[config.mk]
export PLATFORM = ihp-sg13g2
export DESIGN_NAME = lcd_bus_responder
export DESIGN_NICKNAME = d
export VERILOG_FILES = /design/src/rtl/lcd_bus_responder.sv
export SDC_FILE = /design/constraint.sdc
export NUM_CORES = 1
export LEC_CHECK = 0
export BUFFER_PORTS_ARGS = -buffer_cell sg13g2_buf_2
export CORE_ASPECT_RATIO = 0.9
export CORE_MARGIN = 35
export CORE_UTILIZATION = 35
export CTS_BUF_LIST = sg13g2_buf_8
export DETAILED_ROUTE_END_ITERATION = 16
export GPL_ROUTABILITY_DRIVEN = 0
export GPL_TIMING_DRIVEN = 0
export PLACE_DENSITY_LB_ADDON = 0.05
export SYNTH_ARGS = -nofsm -noshare
export SYNTH_HDL_FRONTEND = slang
export SYNTH_SLANG_ARGS = --single-unit
export TNS_END_PERCENT = 5
[constraint.sdc]
create_clock -name Clock -period 2 [get_ports Clock]
set_input_delay 0.2 -clock Clock [delete_from_list [all_inputs] [get_ports Clock]]
set_output_delay 0.2 -clock Clock [all_outputs]
set_load 0.005 [all_outputs]
[src/rtl/lcd_bus_responder.sv]
// HD44780-style responder for the 4-bit LCD write bus: init recognition, nibble pairing, command decode,
// 80-byte DDRAM image, busy modelling and sticky error flags. Optional E/setup timing checks: LCD_RESPONDER_TIMING_CHECK_EN.
module lcd_bus_responder #(
    parameter int unsigned POWERON_CYCLES    = 750000,
    parameter int unsigned CMD_BUSY_CYCLES   = 2000,
    parameter int unsigned CLEAR_BUSY_CYCLES = 82000,
    parameter int unsigned MIN_E_HIGH        = 12,
    parameter int unsigned MIN_SETUP         = 2
) (
    input  logic       Clock,
    input  logic       Reset,
    input  logic       iLCD_Enabled,
    input  logic       iLCD_RegisterSelect,
    input  logic       iLCD_ReadWrite,
    input  logic [3:0] iLCD_Data,
    input  logic [6:0] iRdAddr,
    output logic [7:0] oRdData,
    output logic       oByteValid,
    output logic [7:0] oByte,
    output logic       oByteIsData,
    output logic       oInitDone,
    output logic       oDisplayOn,
    output logic [6:0] oCursorAddr,
    output logic       oBusy,
    output logic [3:0] oErrors
);

    localparam logic [1:0] ST_PWRON   = 2'd0;
    localparam logic [1:0] ST_INIT8   = 2'd1;
    localparam logic [1:0] ST_BYTE_HI = 2'd2;
    localparam logic [1:0] ST_BYTE_LO = 2'd3;

    localparam int unsigned PWR_W    = $clog2(POWERON_CYCLES + 2);
    localparam int unsigned BUSY_MAX = (CLEAR_BUSY_CYCLES > CMD_BUSY_CYCLES) ? CLEAR_BUSY_CYCLES : CMD_BUSY_CYCLES;
    localparam int unsigned BUSY_W   = $clog2(BUSY_MAX + 2);

    localparam logic [PWR_W-1:0]  PWR_LAST   = PWR_W'(POWERON_CYCLES);
    localparam logic [BUSY_W-1:0] CMD_LOAD   = BUSY_W'(CMD_BUSY_CYCLES);
    localparam logic [BUSY_W-1:0] CLEAR_LOAD = BUSY_W'(CLEAR_BUSY_CYCLES);

    // The clear sweep needs one cycle per cell, so the clear busy time must cover it; timing counters saturate at 8 bits.
    if (CLEAR_BUSY_CYCLES < 80 || MIN_E_HIGH > 254 || MIN_SETUP > 254) begin : g_param_check
        $error("lcd_bus_responder: illegal parameter combination");
    end

    function automatic logic addr_legal(input logic [6:0] a);
        return (a[5:0] <= 6'h27);
    endfunction

    function automatic logic [6:0] lin_index(input logic [6:0] a);
        return a[6] ? (7'({1'b0, a[5:0]}) + 7'd40) : a;
    endfunction

    function automatic logic [6:0] set_addr(input logic [6:0] a);
        if (a >= 7'h68)
            return 7'h00;
        if (a >= 7'h28 && a < 7'h40)
            return 7'h40;
        return a;
    endfunction

    function automatic logic [6:0] step_addr(input logic [6:0] a, input logic inc);
        if (inc) begin
            if (a == 7'h27) return 7'h40;
            if (a == 7'h67) return 7'h00;
            return a + 7'd1;
        end
        if (a == 7'h00) return 7'h67;
        if (a == 7'h40) return 7'h27;
        return a - 7'd1;
    endfunction

    logic [1:0]        state_q, state_d;
    logic [PWR_W-1:0]  pwr_cnt_q, pwr_cnt_d;
    logic [BUSY_W-1:0] busy_cnt_q, busy_cnt_d;
    logic              e_prev_q, rs_prev_q, rw_prev_q;
    logic [3:0]        db_prev_q;
    logic [3:0]        hi_nib_q, hi_nib_d;
    logic              byte_valid_q, byte_valid_d;
    logic [7:0]        byte_q, byte_d;
    logic              byte_is_data_q, byte_is_data_d;
    logic              init_done_q, init_done_d;
    logic              disp_on_q, disp_on_d;
    logic [6:0]        addr_q, addr_d;
    logic              incr_q, incr_d;
    logic [3:0]        err_q, err_d;
    logic              sweep_act_q, sweep_act_d;
    logic [6:0]        sweep_idx_q, sweep_idx_d;
    logic [7:0]        rd_data_q, rd_data_d;
    logic [7:0]        ddram_q [0:79];

    logic       strobe, busy;
    logic       emit, emit_rs, decode, decode_data;
    logic [7:0] emit_byte;
    logic       mem_we;
    logic [6:0] mem_idx;
    logic [7:0] mem_wdata;

`ifdef LCD_RESPONDER_TIMING_CHECK_EN
    localparam logic [7:0] MIN_E_HIGH_C = 8'(MIN_E_HIGH);
    localparam logic [7:0] MIN_SETUP_C  = 8'(MIN_SETUP);
    logic [7:0] e_hi_cnt_q, e_hi_cnt_d;
    logic [7:0] stable_cnt_q, stable_cnt_d;
`endif

    assign strobe = e_prev_q & ~iLCD_Enabled;
    assign busy   = (busy_cnt_q != '0);

    always_comb begin
        state_d        = state_q;
        pwr_cnt_d      = pwr_cnt_q;
        busy_cnt_d     = busy ? (busy_cnt_q - BUSY_W'(1)) : busy_cnt_q;
        hi_nib_d       = hi_nib_q;
        byte_valid_d   = 1'b0;
        byte_d         = byte_q;
        byte_is_data_d = byte_is_data_q;
        init_done_d    = init_done_q;
        disp_on_d      = disp_on_q;
        addr_d         = addr_q;
        incr_d         = incr_q;
        err_d          = err_q;
        sweep_act_d    = sweep_act_q;
        sweep_idx_d    = sweep_idx_q;
        emit           = 1'b0;
        emit_rs        = 1'b0;
        emit_byte      = 8'h00;
        decode         = 1'b0;
        decode_data    = 1'b0;
        mem_we         = 1'b0;
        mem_idx        = sweep_idx_q;
        mem_wdata      = 8'h20;
        rd_data_d      = addr_legal(iRdAddr) ? ddram_q[lin_index(iRdAddr)] : 8'h20;

        if (state_q == ST_PWRON) begin
            if (pwr_cnt_q == PWR_LAST)
                state_d = ST_INIT8;
            else
                pwr_cnt_d = pwr_cnt_q + PWR_W'(1);
        end

        if (sweep_act_q) begin
            mem_we = 1'b1;
            if (sweep_idx_q == 7'd79)
                sweep_act_d = 1'b0;
            else
                sweep_idx_d = sweep_idx_q + 7'd1;
        end

        // Read strobes are rejected outright so the nibble phase stays where it was.
        if (strobe) begin
            if (rw_prev_q) begin
                err_d[2] = 1'b1;
            end else begin
                if (busy)
                    err_d[0] = 1'b1;
                case (state_q)
                    ST_PWRON: err_d[1] = 1'b1;
                    ST_INIT8: begin
                        emit      = 1'b1;
                        emit_byte = {db_prev_q, 4'h0};
                        emit_rs   = rs_prev_q;
                        if (db_prev_q == 4'h2) begin
                            state_d     = ST_BYTE_HI;
                            init_done_d = 1'b1;
                        end else if (db_prev_q != 4'h3) begin
                            decode = 1'b1;
                        end
                    end
                    ST_BYTE_HI: begin
                        hi_nib_d = db_prev_q;
                        state_d  = ST_BYTE_LO;
                    end
                    default: begin
                        emit        = 1'b1;
                        emit_byte   = {hi_nib_q, db_prev_q};
                        emit_rs     = rs_prev_q;
                        decode      = 1'b1;
                        decode_data = rs_prev_q;
                        state_d     = ST_BYTE_HI;
                    end
                endcase
            end
        end

        if (emit) begin
            byte_valid_d   = 1'b1;
            byte_d         = emit_byte;
            byte_is_data_d = emit_rs;
            busy_cnt_d     = CMD_LOAD;
        end

        if (decode) begin
            if (decode_data) begin
                mem_we      = 1'b1;
                mem_idx     = lin_index(addr_q);
                mem_wdata   = emit_byte;
                addr_d      = step_addr(addr_q, incr_q);
                sweep_act_d = 1'b0;
            end else if (emit_byte[7]) begin
                addr_d = set_addr(emit_byte[6:0]);
            end else if (emit_byte == 8'h01) begin
                sweep_act_d = 1'b1;
                sweep_idx_d = 7'd0;
                addr_d      = 7'h00;
                incr_d      = 1'b1;
                busy_cnt_d  = CLEAR_LOAD;
            end else if (emit_byte[7:1] == 7'h01) begin
                addr_d     = 7'h00;
                busy_cnt_d = CLEAR_LOAD;
            end else if (emit_byte[7:2] == 6'h01) begin
                incr_d = emit_byte[1];
            end else if (emit_byte[7:3] == 5'h01) begin
                disp_on_d = emit_byte[2];
            end
        end

`ifdef LCD_RESPONDER_TIMING_CHECK_EN
        e_hi_cnt_d   = iLCD_Enabled ? ((e_hi_cnt_q == 8'hFF) ? e_hi_cnt_q : e_hi_cnt_q + 8'd1) : 8'd0;
        stable_cnt_d = ({iLCD_RegisterSelect, iLCD_Data} != {rs_prev_q, db_prev_q}) ? 8'd0 :
                       ((stable_cnt_q == 8'hFF) ? stable_cnt_q : stable_cnt_q + 8'd1);
        if (strobe && e_hi_cnt_q < MIN_E_HIGH_C)
            err_d[3] = 1'b1;
        if (iLCD_Enabled && !e_prev_q && stable_cnt_q < MIN_SETUP_C)
            err_d[3] = 1'b1;
`else
        err_d[3] = 1'b0;
`endif
    end

    always_ff @(posedge Clock) begin
        if (Reset) begin
            state_q        <= ST_PWRON;
            pwr_cnt_q      <= '0;
            busy_cnt_q     <= '0;
            e_prev_q       <= 1'b0;
            rs_prev_q      <= 1'b0;
            rw_prev_q      <= 1'b0;
            db_prev_q      <= 4'h0;
            hi_nib_q       <= 4'h0;
            byte_valid_q   <= 1'b0;
            byte_q         <= 8'h00;
            byte_is_data_q <= 1'b0;
            init_done_q    <= 1'b0;
            disp_on_q      <= 1'b0;
            addr_q         <= 7'h00;
            incr_q         <= 1'b1;
            err_q          <= 4'h0;
            sweep_act_q    <= 1'b0;
            sweep_idx_q    <= 7'd0;
            rd_data_q      <= 8'h00;
        end else begin
            state_q        <= state_d;
            pwr_cnt_q      <= pwr_cnt_d;
            busy_cnt_q     <= busy_cnt_d;
            e_prev_q       <= iLCD_Enabled;
            rs_prev_q      <= iLCD_RegisterSelect;
            rw_prev_q      <= iLCD_ReadWrite;
            db_prev_q      <= iLCD_Data;
            hi_nib_q       <= hi_nib_d;
            byte_valid_q   <= byte_valid_d;
            byte_q         <= byte_d;
            byte_is_data_q <= byte_is_data_d;
            init_done_q    <= init_done_d;
            disp_on_q      <= disp_on_d;
            addr_q         <= addr_d;
            incr_q         <= incr_d;
            err_q          <= err_d;
            sweep_act_q    <= sweep_act_d;
            sweep_idx_q    <= sweep_idx_d;
            rd_data_q      <= rd_data_d;
        end
    end

`ifdef LCD_RESPONDER_TIMING_CHECK_EN
    always_ff @(posedge Clock) begin
        if (Reset) begin
            e_hi_cnt_q   <= 8'd0;
            stable_cnt_q <= 8'd0;
        end else begin
            e_hi_cnt_q   <= e_hi_cnt_d;
            stable_cnt_q <= stable_cnt_d;
        end
    end
`endif

    // DDRAM contents survive reset, like the real controller.
    always_ff @(posedge Clock) begin
        if (mem_we && !Reset)
            ddram_q[mem_idx] <= mem_wdata;
    end

    assign oRdData     = rd_data_q;
    assign oByteValid  = byte_valid_q;
    assign oByte       = byte_q;
    assign oByteIsData = byte_is_data_q;
    assign oInitDone   = init_done_q;
    assign oDisplayOn  = disp_on_q;
    assign oCursorAddr = addr_q;
    assign oBusy       = busy;
    assign oErrors     = err_q;

endmodule
==> results.json, run 1 <==
{
  "crit_path_max_fanout": 2,
  "cts_htree_levels": 4,
  "synth_comb_area_leader": "multiplexers",
  "fin_nets": 3633,
  "rsz0062_at_grt": "true",
  "antenna_violating_nets_post_route": 0,
  "power_density_nw_per_um2": 397,
  "cts_sinks": 729,
  "drc_errors": 0,
  "synth_area_leaders": "dfrbpq_1, mux2_1, mux4_1",
  "n_fill_cell": 10476,
  "drv_fanout": 1,
  "start_util": 0.355,
  "syn_to_final_growth_pct": 18.4,
  "arrival_ns": 2.24,
  "pre_cts_ws_ns": -2.30,
  "synth_compound_area_frac": 0.0202,
  "min_path_type": "in -> reg",
  "synth.avg_cell_area_sq_um": 25.3,
  "vias_per_cell": 6.08,
  "cpPeakStageDelay_ns": 0.23,
  "dieHeight_um": 476,
  "tritoncts": "built",
  "die_w_um": 521,
  "relSlewSlack": 0.785,
  "yosys.area.top_type": "dfrbpq_1",
  "grt_pass1_vias": 23925,
  "grt_antenna_before_repair": 3,
  "ir_worst_vdd_uv": 5380,
  "core.rowCount": 106,
  "fmax_mhz": 509,
  "dp_hpwl_um": 128000,
  "ys_ff_latch": 729,
  "netlist_area_sq_um": 64100,
  "routedWlPerCell_um": 46.6,
  "yosysTopAreaCellShare": 0.557,
  "track_usage": 0.0861,
  "fp.dieArea_sq_um": 248000,
  "p_leak_uw": 7.00,
  "stdcell_count": 3625,
  "portBuffers": 39,
  "yosysWarnings": 1,
  "cpMostUsedCell": "buf_1",
  "via_count": 22051,
  "synth-simple-area-share": 0.0605,
  "timing.hold.ws_ns": 0.129,
  "clock_latency_ns": 0.41,
  "path_cells": "or4_1 > nor4_2 > nand3b_1 > buf_1 > buf_1 > buf_1 > buf_1 > buf_1 > buf_1 > buf_1 > buf_1 > buf_1 > buf_1 > buf_1 > buf_1 > buf_1 > buf_1 > buf_2 > a21oi_2 > a21oi_1",
  "cts_max_path_buffers": 3,
  "yosysSeqAreaShare": 0.557,
  "setup_violations": 0,
  "setup_ws_ns": 0.0344,
  "clock-skew-final_ns": 0.0172,
  "status": "finished, violations left",
  "grt_pass1_wl_um": 230000,
  "core_area_sq_um": 181000,
  "dr.pass1.iters": 5,
  "drt_iter0_markers": 1170,
  "overflow": 0,
  "drive_gt1_frac": 0.139,
  "drv_cap": 0,
  "cp.required_ns": 2.28,
  "dpl.cell_count": 3460,
  "ios": 48,
  "p_total_uw": 30200,
  "period_needed_ns": 1.97,
  "syn_inst": 2538,
  "synth.area.mux_share": 0.301,
  "cpMaxStageDelayCell": "or4_1",
  "critPathCaptureType": "flip-flop",
  "n_tap_cell": 0,
  "path_class": "reg -> reg",
  "cp-start-kind": "flip-flop",
  "grt_max_degree": 17,
  "stdcell_area_sq_um": 75900,
  "cts_buffers": 109,
  "clockRootBuffer": "buf_8",
  "hold_viol": 0,
  "synth_xor_area_frac": 0.00860,
  "final_max_slew_viol_count": 0,
  "yosys.cell_types.count": 37,
  "synth_ff_type": "dfrbpq_1",
  "finalCritPeriodShare": 0.983,
  "placed_area_sq_um": 70900,
  "violations": "max-fanout violations",
  "path_clk_slew_ns": 0.03,
  "wirelength_um": 169000,
  "tightest_slew_ns": 0.540
}
[worst max-delay path: cells and delay by family, from the launching register on]
| family | cells | cell delay (ns) |
|---|---|---|
| flops | 1 | 0.18 |
| simple gates | 3 | 0.53 |
| buf+inv | 15 | 1.02 |
| compound gates | 2 | 0.12 |
[path summary, 6_finish.rpt]
| check | start | endpoint | slack (ns) | cells after the start |
|---|---|---|---|---|
| setup / recovery | busy_cnt_q[3] | busy_cnt_q[9] | 0.03 | 20 |
| hold / removal | Reset | oDisplayOn | 0.13 | 4 |
| setup reg to reg | busy_cnt_q[3] | busy_cnt_q[9] | 0.03 | 20 |
| hold reg to reg | oErrors[0] | oErrors[0] | 0.28 | 2 |
[layout make-up]
type / instances / area (sq um) / area share
Inverter: 23 / 129 / 0.00170
Timing Repair Buffer: 245 / 2990 / 0.0394
Tie cell: 730 / 5300 / 0.0698
Sequential cell: 729 / 35700 / 0.470
Clock buffer: 113 / 2670 / 0.0351
Buffer: 305 / 3930 / 0.0517
Antenna cell: 2 / 10.9 / 0.000143
Multi-Input combinational cell: 1474 / 25200 / 0.331
Clock inverter: 4 / 27.2 / 0.000358
[synthesized netlist by cell type, types with 2 or more instances]
library cell    n
a21o_1         11
mux2_1        679
dfrbpq_1      729
nand2_1        52
buf_8           5
nand4_1        19
buf_4         101
xnor2_1        19
nand2b_1       40
nor4_1         22
a221oi_1        7
nor2b_1        24
mux4_1        183
nand3b_1        6
or4_1           3
a22oi_1        15
inv_1          21
buf_2          92
xor2_1         19
a21oi_1        56
buf_1         112
or2_1          12
and4_1          8
o21ai_1        42
and2_1         17
nor3_1         28
inv_2           2
and3_1         15
nor2_1        159
nand3_1        33
[cell usage in the layout (no fill, tap or decap), drive strengths merged, types with 17 or more instances in the layout]
master,n
inv,27
buf,656
o21ai,42
nand2,53
nor3,29
nand3,33
nor2b,24
and2,17
mux4,183
nand4,19
nand2b,41
xor2,19
a21oi,56
dfrbpq,729
xnor2,19
nor2,159
tiehi,729
mux2,679
nor4,23
[what timing repair did]
action                                 in CTS  in global routing
setup endpoints to repair                 646                573
endpoints found under the hold margin       8                  0
gates resized for setup                   295                 57
pin swaps                                  16                 12
setup buffers                              28                 20
hold buffers                                7                  0
[flip-flops by register name, indices dropped and copies added, names as in the netlist, 2 cells and up]
register	count
sweep_idx_q	7
ddram_q	640
hi_nib_q	4
oByte	8
pwr_cnt_q	20
db_prev_q	4
busy_cnt_q	17
oRdData	8
oCursorAddr	7
state_q	2
oErrors	3
[routing by layer]
layer	global-route usage	up-vias	routed length [um]
Metal5	0.000662	-	571
Metal4	0.00112	28	2460
Metal3	0.156	317	83000
Metal2	0.188	10360	82700
Metal1	-	11346	-
[logic make-up after synthesis]
group | count (synthesis)
buffers and inverters | 333
other | 2
XOR/XNOR | 38
flip-flops | 729
AO/OA/AOI/OAI | 131
multiplexers | 862
AND/OR/NAND/NOR | 443
[through the flow]
step / utilization / TNS (ns)
6_report: 0.420 / 0
5_1_grt: 0.420 / -0.282
4_1_cts: 0.417 / -0.708
3_5_place_dp: 0.392 / -283.13
3_3_place_gp: 0.386 / -18.13
2_1_floorplan: - / 0
[report_power, final]
group	internal, uW	total [uW]	switching, uW
clock network	4160	8000	3830
logic	1140	2180	1040
registers	19900	20000	60.0
total	25200	30200	4930
Power figures use the tool's default switching activity.
==> inputs of run 2 (changes only) <==
--- a/config.mk
+++ b/config.mk
@@ -6,8 +6,10 @@
 export NUM_CORES = 1
 export LEC_CHECK = 0
 export BUFFER_PORTS_ARGS = -buffer_cell sg13g2_buf_2
+export CELL_PAD_IN_SITES_DETAIL_PLACEMENT = 1
+export CELL_PAD_IN_SITES_GLOBAL_PLACEMENT = 2
 export CORE_ASPECT_RATIO = 0.9
-export CORE_MARGIN = 35
+export CORE_MARGIN = 20
 export CORE_UTILIZATION = 35
 export CTS_BUF_LIST = sg13g2_buf_8
 export DETAILED_ROUTE_END_ITERATION = 16
==> run 2 against run 1 <==
- the run still ends with max-fanout violations unresolved
- clock-buffer cell count is the same
- register-to-register slack gained 0.096 ns
- critical path depth shrank 9
- critical endpoint is now oRdData[4]
==> results.json, run 2 (synthesis results as in run 1) <==
{
  "status": "finished, violations left",
  "violations": "max-fanout violations",
  "fp.dieArea_sq_um": 219000,
  "fin_nets": 3619,
  "cp.required_ns": 2.21,
  "pwr-share-clk": 0.267,
  "cts_htree_levels": 4,
  "r2r_cells": 13,
  "post-route-util": 0.421,
  "cpMostUsedCell": "buf_4",
  "crit_path_max_fanout": 8,
  "p_leak_uw": 6.74,
  "drv_cap": 0,
  "clockRootBuffer": "buf_8",
  "die_w_um": 491,
  "finalCritPeriodShare": 0.982,
  "grt_max_degree": 17,
  "period_needed_ns": 1.96,
  "cp-start-kind": "input pin",
  "min_path_type": "in -> reg",
  "switching_share": 0.165,
  "rsz0062_at_grt": "true",
  "drc_errors": 0,
  "routedWlPerCell_um": 48.6,
  "ir_worst_vdd_uv": 17500,
  "wirelength_um": 175000,
  "n_fill_cell": 11352,
  "arrival_ns": 2.18,
  "dp_hpwl_um": 135000,
  "cp.buffers_inverters": 7,
  "cpMaxStageDelayCell": "o21ai_1",
  "vias_per_cell": 6.17,
  "via_count": 22270,
  "largest_reg_flops": 640,
  "fmax_mhz": 509,
  "cp_num_cells": 11,
  "reg_top3": "ddram_q x640, pwr_cnt_q x20, busy_cnt_q x17",
  "path_cells": "buf_2 > buf_4 > buf_8 > buf_4 > buf_8 > buf_2 > buf_4 > mux4_1 > mux4_1 > o21ai_1 > o21ai_1",
  "track_usage": 0.103,
  "setup_violations": 0,
  "power_density_nw_per_um2": 395,
  "grt_pass1_vias": 24785,
  "dieHeight_um": 446,
  "p_total_uw": 30100,
  "antenna_violating_nets_post_route": 0,
  "clock_latency_ns": 0.42,
  "tritoncts": "built",
  "power_frac_comb": 0.068,
  "cp_top_family": "buffers and inverters",
  "critPathCaptureType": "flip-flop",
  "hold_viol": 0,
  "relSlewSlack": 0.790,
  "p_seq_frac": 0.665,
  "grt_antenna_before_repair": 3,
  "final_max_slew_viol_count": 0,
  "path_clk_slew_ns": 0.04,
  "path_class": "in -> reg",
  "overflow": 0,
  "switching_power_uw": 4950,
  "drt_iter0_markers": 1128,
  "clock-skew-final_ns": 0.0222,
  "whs_path_depth": 4,
  "start_util": 0.355,
  "core.rowCount": 106,
  "placed_area_sq_um": 70900,
  "cts_buffers": 109,
  "final_cell_mix": "tiehi, dfrbpq_1, mux2_1",
  "portBuffers": 39,
  "tightest_slew_ns": 0.528,
  "cts_max_path_buffers": 3,
  "cpPeakStageDelay_ns": 0.28,
  "drv_fanout": 1,
  "n_tap_cell": 0,
  "internal_power_uw": 25100,
  "dr.pass1.iters": 5,
  "stdcell_area_sq_um": 76000,
  "regMostFlops": "ddram_q",
  "grt_pass1_wl_um": 240000,
  "core_area_sq_um": 181000,
  "fin_setup_tns_ns": 0,
  "ios": 48,
  "syn_to_final_growth_pct": 18.6,
  "cts_sinks": 729,
  "layout_commonest_cell": "tiehi",
  "drive_gt1_frac": 0.141
}
[run 2: worst paths after layout]
check	startpoint	to	slack, ns
max reg2reg	state_q[1]	ddram_q[28][0]	0.13
min	Reset	oDisplayOn	0.17
max	iRdAddr[2]	oRdData[4]	0.04
min reg2reg	oErrors[2]	oErrors[2]	0.28
[run 2: layout make-up]
class,count,area (sq um),area share
Multi-Input combinational cell,1474,25200,0.331
Sequential cell,729,35700,0.470
Tie cell,730,5300,0.0697
Clock inverter,5,30.8,0.000406
Timing Repair Buffer,232,2820,0.0371
Clock buffer,113,2670,0.0351
Inverter,23,129,0.00170
Buffer,304,4170,0.0549
Antenna cell,1,5.44,0.0000716
[run 2: stage by stage]
| step | cells | hold WS, ns | worst slack (ns) |
|---|---|---|---|
| 2_1_floorplan | 3266 | 0.269 | 0.361 |
| 3_3_place_gp | 3305 | 0.276 | -0.989 |
| 3_5_place_dp | 3460 | 0.278 | -2.46 |
| 4_1_cts | 3609 | 0.118 | -0.0585 |
| 5_1_grt | 3610 | 0.136 | -0.0629 |
| 6_report | 3611 | 0.168 | 0.0368 |
[run 2: timing repair]
action | CTS | global route
hold buffers | 7 | 0
setup endpoints to repair | 659 | 621
endpoints found under the hold margin | 7 | 0
resized for setup | 334 | 49
pin swaps | 15 | 11
setup buffers | 27 | 9
[run 2: per-layer routing]
metal | wire, um | GRT usage | vias to the layer above
Metal5 | 0 | 0 | -
Metal4 | 2000 | 0.00113 | 0
Metal3 | 83400 | 0.177 | 207
Metal2 | 90100 | 0.239 | 10740
Metal1 | - | - | 11323
[run 2: power groups by stage]
stage	clock (uW)	sequential (uW)	combinational, uW
after floorplan	0	20200	1370
after global placement	0	20200	1750
after detailed placement	0	20200	1880
after CTS	8110	20000	2090
after global routing	8620	20000	2210
final	8020	20000	2030
[run 2: worst min-delay path: cells and delay by family]
kind          cells  cell delay (ns)
simple gates      1             0.07
buf+inv           3             0.27
==> inputs of run 3 (changes only) <==
--- a/config.mk
+++ b/config.mk
@@ -8,7 +8,6 @@
 export BUFFER_PORTS_ARGS = -buffer_cell sg13g2_buf_2
 export CELL_PAD_IN_SITES_DETAIL_PLACEMENT = 1
 export CELL_PAD_IN_SITES_GLOBAL_PLACEMENT = 2
-export CORE_ASPECT_RATIO = 0.9
 export CORE_MARGIN = 20
 export CORE_UTILIZATION = 35
 export CTS_BUF_LIST = sg13g2_buf_8
==> run 3 against run 2 <==
- the flow finishes with violations (max-fanout violations, negative setup slack)
- sequential cell count stayed put
- sequential power hardly changed
- clock power hardly changed
- global-route usage is 0.15 points higher
- via count is 0.72% higher
- sequential share of layout area is 0.15 points higher
- non-clock buffer count is 3 lower
- cell count is 0.11% lower
- critical path type unchanged
==> results.json, run 3 (synthesis results as in run 1) <==
{
  "status": "finished, violations left",
  "violations": "max-fanout violations, negative setup slack",
  "wl_metal2_um": 93500,
  "layout_commonest_cell": "tiehi",
  "rsz0062_at_grt": "true",
  "regMostFlops": "ddram_q",
  "final_max_slew_viol_count": 0,
  "antenna_violating_nets_post_route": 0,
  "core_area_sq_um": 181000,
  "n_tap_cell": 0,
  "wirelength_um": 177000,
  "power_density_nw_per_um2": 397,
  "cp.buffers_inverters": 8,
  "drv_fanout": 1,
  "grt_max_degree": 17,
  "fin_nets": 3616,
  "fin_setup_tns_ns": -0.244,
  "period_needed_ns": 2.09,
  "dr_wl_metal3_um": 80200,
  "cts_max_path_buffers": 3,
  "p_leak_uw": 6.79,
  "syn_to_final_growth_pct": 18.2,
  "relSlewSlack": 0.779,
  "portBuffers": 39,
  "pwr-share-clk": 0.266,
  "tightest_slew_ns": 0.554,
  "post-route-util": 0.418,
  "cp-start-kind": "input pin",
  "largest_reg_flops": 640,
  "cts_htree_levels": 4,
  "dr.pass1.iters": 4,
  "crit_path_max_fanout": 8,
  "cpMostUsedCell": "buf_4",
  "grt_pass1_vias": 24958,
  "drc_errors": 0,
  "dieHeight_um": 468,
  "ir_worst_vdd_uv": 7030,
  "overflow": 0,
  "setup_ws_ns": -0.0938,
  "cts_buffers": 109,
  "arrival_ns": 2.37,
  "die_w_um": 468,
  "cpPeakStageDelay_ns": 0.46,
  "cpMaxStageDelayCell": "a221oi_1",
  "core.rowCount": 112,
  "hold_viol": 0,
  "p_seq_frac": 0.665,
  "n_fill_cell": 11384,
  "finalCritPeriodShare": 1.05,
  "clock-skew-final_ns": 0.0187,
  "critPathCaptureType": "flip-flop",
  "path_cells": "buf_2 > buf_4 > buf_8 > buf_2 > buf_4 > buf_4 > buf_4 > mux4_1 > mux4_1 > a221oi_1 > inv_1",
  "timing.hold.ws_ns": 0.148,
  "start_util": 0.354,
  "power_frac_comb": 0.069,
  "cts_sinks": 729,
  "drive_gt1_frac": 0.147,
  "fmax_mhz": 478,
  "metal4WireLength_um": 2540,
  "via_count": 22431,
  "track_usage": 0.104,
  "switching_share": 0.163,
  "path_clk_slew_ns": 0.04,
  "switching_power_uw": 4910,
  "routedWlPerCell_um": 49.1,
  "path_class": "in -> reg",
  "vias_per_cell": 6.22,
  "final_cell_mix": "tiehi, dfrbpq_1, mux2_1",
  "drv_cap": 0,
  "reg_top3": "ddram_q x640, pwr_cnt_q x20, busy_cnt_q x17",
  "setup_violations": 3,
  "grt_antenna_before_repair": 4,
  "dp_hpwl_um": 137000,
  "clock_latency_ns": 0.41,
  "ios": 48,
  "drt_iter0_markers": 1045,
  "min_path_type": "in -> reg",
  "cp_top_family": "buffers and inverters",
  "internal_power_uw": 25200,
  "grt_pass1_wl_um": 242000,
  "cp.required_ns": 2.27,
  "clockRootBuffer": "buf_8",
  "fp.dieArea_sq_um": 219000,
  "tritoncts": "built"
}
## run 3: worst min-delay path, cell delays in order
cell    delay [ns]
buf_1         0.09
inv_1         0.06
buf_2         0.10
and2_1        0.07
## run 3: final timing paths
path | startpoint | to | slack [ns] | cells after the start
max | iRdAddr[0] | oRdData[6] | -0.09 | 11
min | Reset | oDisplayOn | 0.15 | 4
max reg2reg | state_q[1] | ddram_q[21][2] | 0.09 | 13
min reg2reg | oErrors[0] | oErrors[0] | 0.28 | 2
## run 3: layout make-up
cell class	count	area, sq um	share of cell area
clock inverter	4	27.2	0.000359
tie	730	5300	0.0699
timing repair buffer	228	2770	0.0366
buffer	305	3970	0.0524
antenna	1	5.44	0.0000719
inverter	23	129	0.00170
multi-input combinational	1474	25200	0.332
clock buffer	113	2670	0.0352
sequential	729	35700	0.472
## run 3: metal layers
metal   GRT usage  up-vias  share of wire
Metal2      0.248    10802           0.53
Metal1          -    11326              -
Metal4   0.000511       12          0.014
Metal5    0.00183        -         0.0049
Metal3      0.173      291           0.45
## run 3: power by group through the flow
stage | sequential [uW] | combinational (uW) | clock [uW]
2_1_floorplan | 20200 | 1370 | 0
3_3_place_gp | 20200 | 1740 | 0
3_5_place_dp | 20200 | 1850 | 0
4_1_cts | 20000 | 2080 | 8130
5_1_grt | 20000 | 2240 | 8650
6_report | 20000 | 2070 | 8010
## run 3: through the flow
stage	power, uW	instances	worst slack (ns)	area [sq um]
after floorplan	21600	3266	0.361	69400
after global routing	30900	3606	-0.0853	75800
after detailed placement	22000	3460	-2.31	70900
final	30100	3607	-0.0938	75800
after CTS	30200	3604	-0.0556	75500
after global placement	21900	3305	-0.987	69700
## run 3: repair_timing
item                                    4_1_cts  5_1_grt
hold buffers                                  7        0
setup buffers                                23        8
cloned                                        0        0
gates resized for setup                     321       55
endpoints found under the hold margin         7        0
pin swaps                                    14       12
endpoints found under the setup margin      664      618
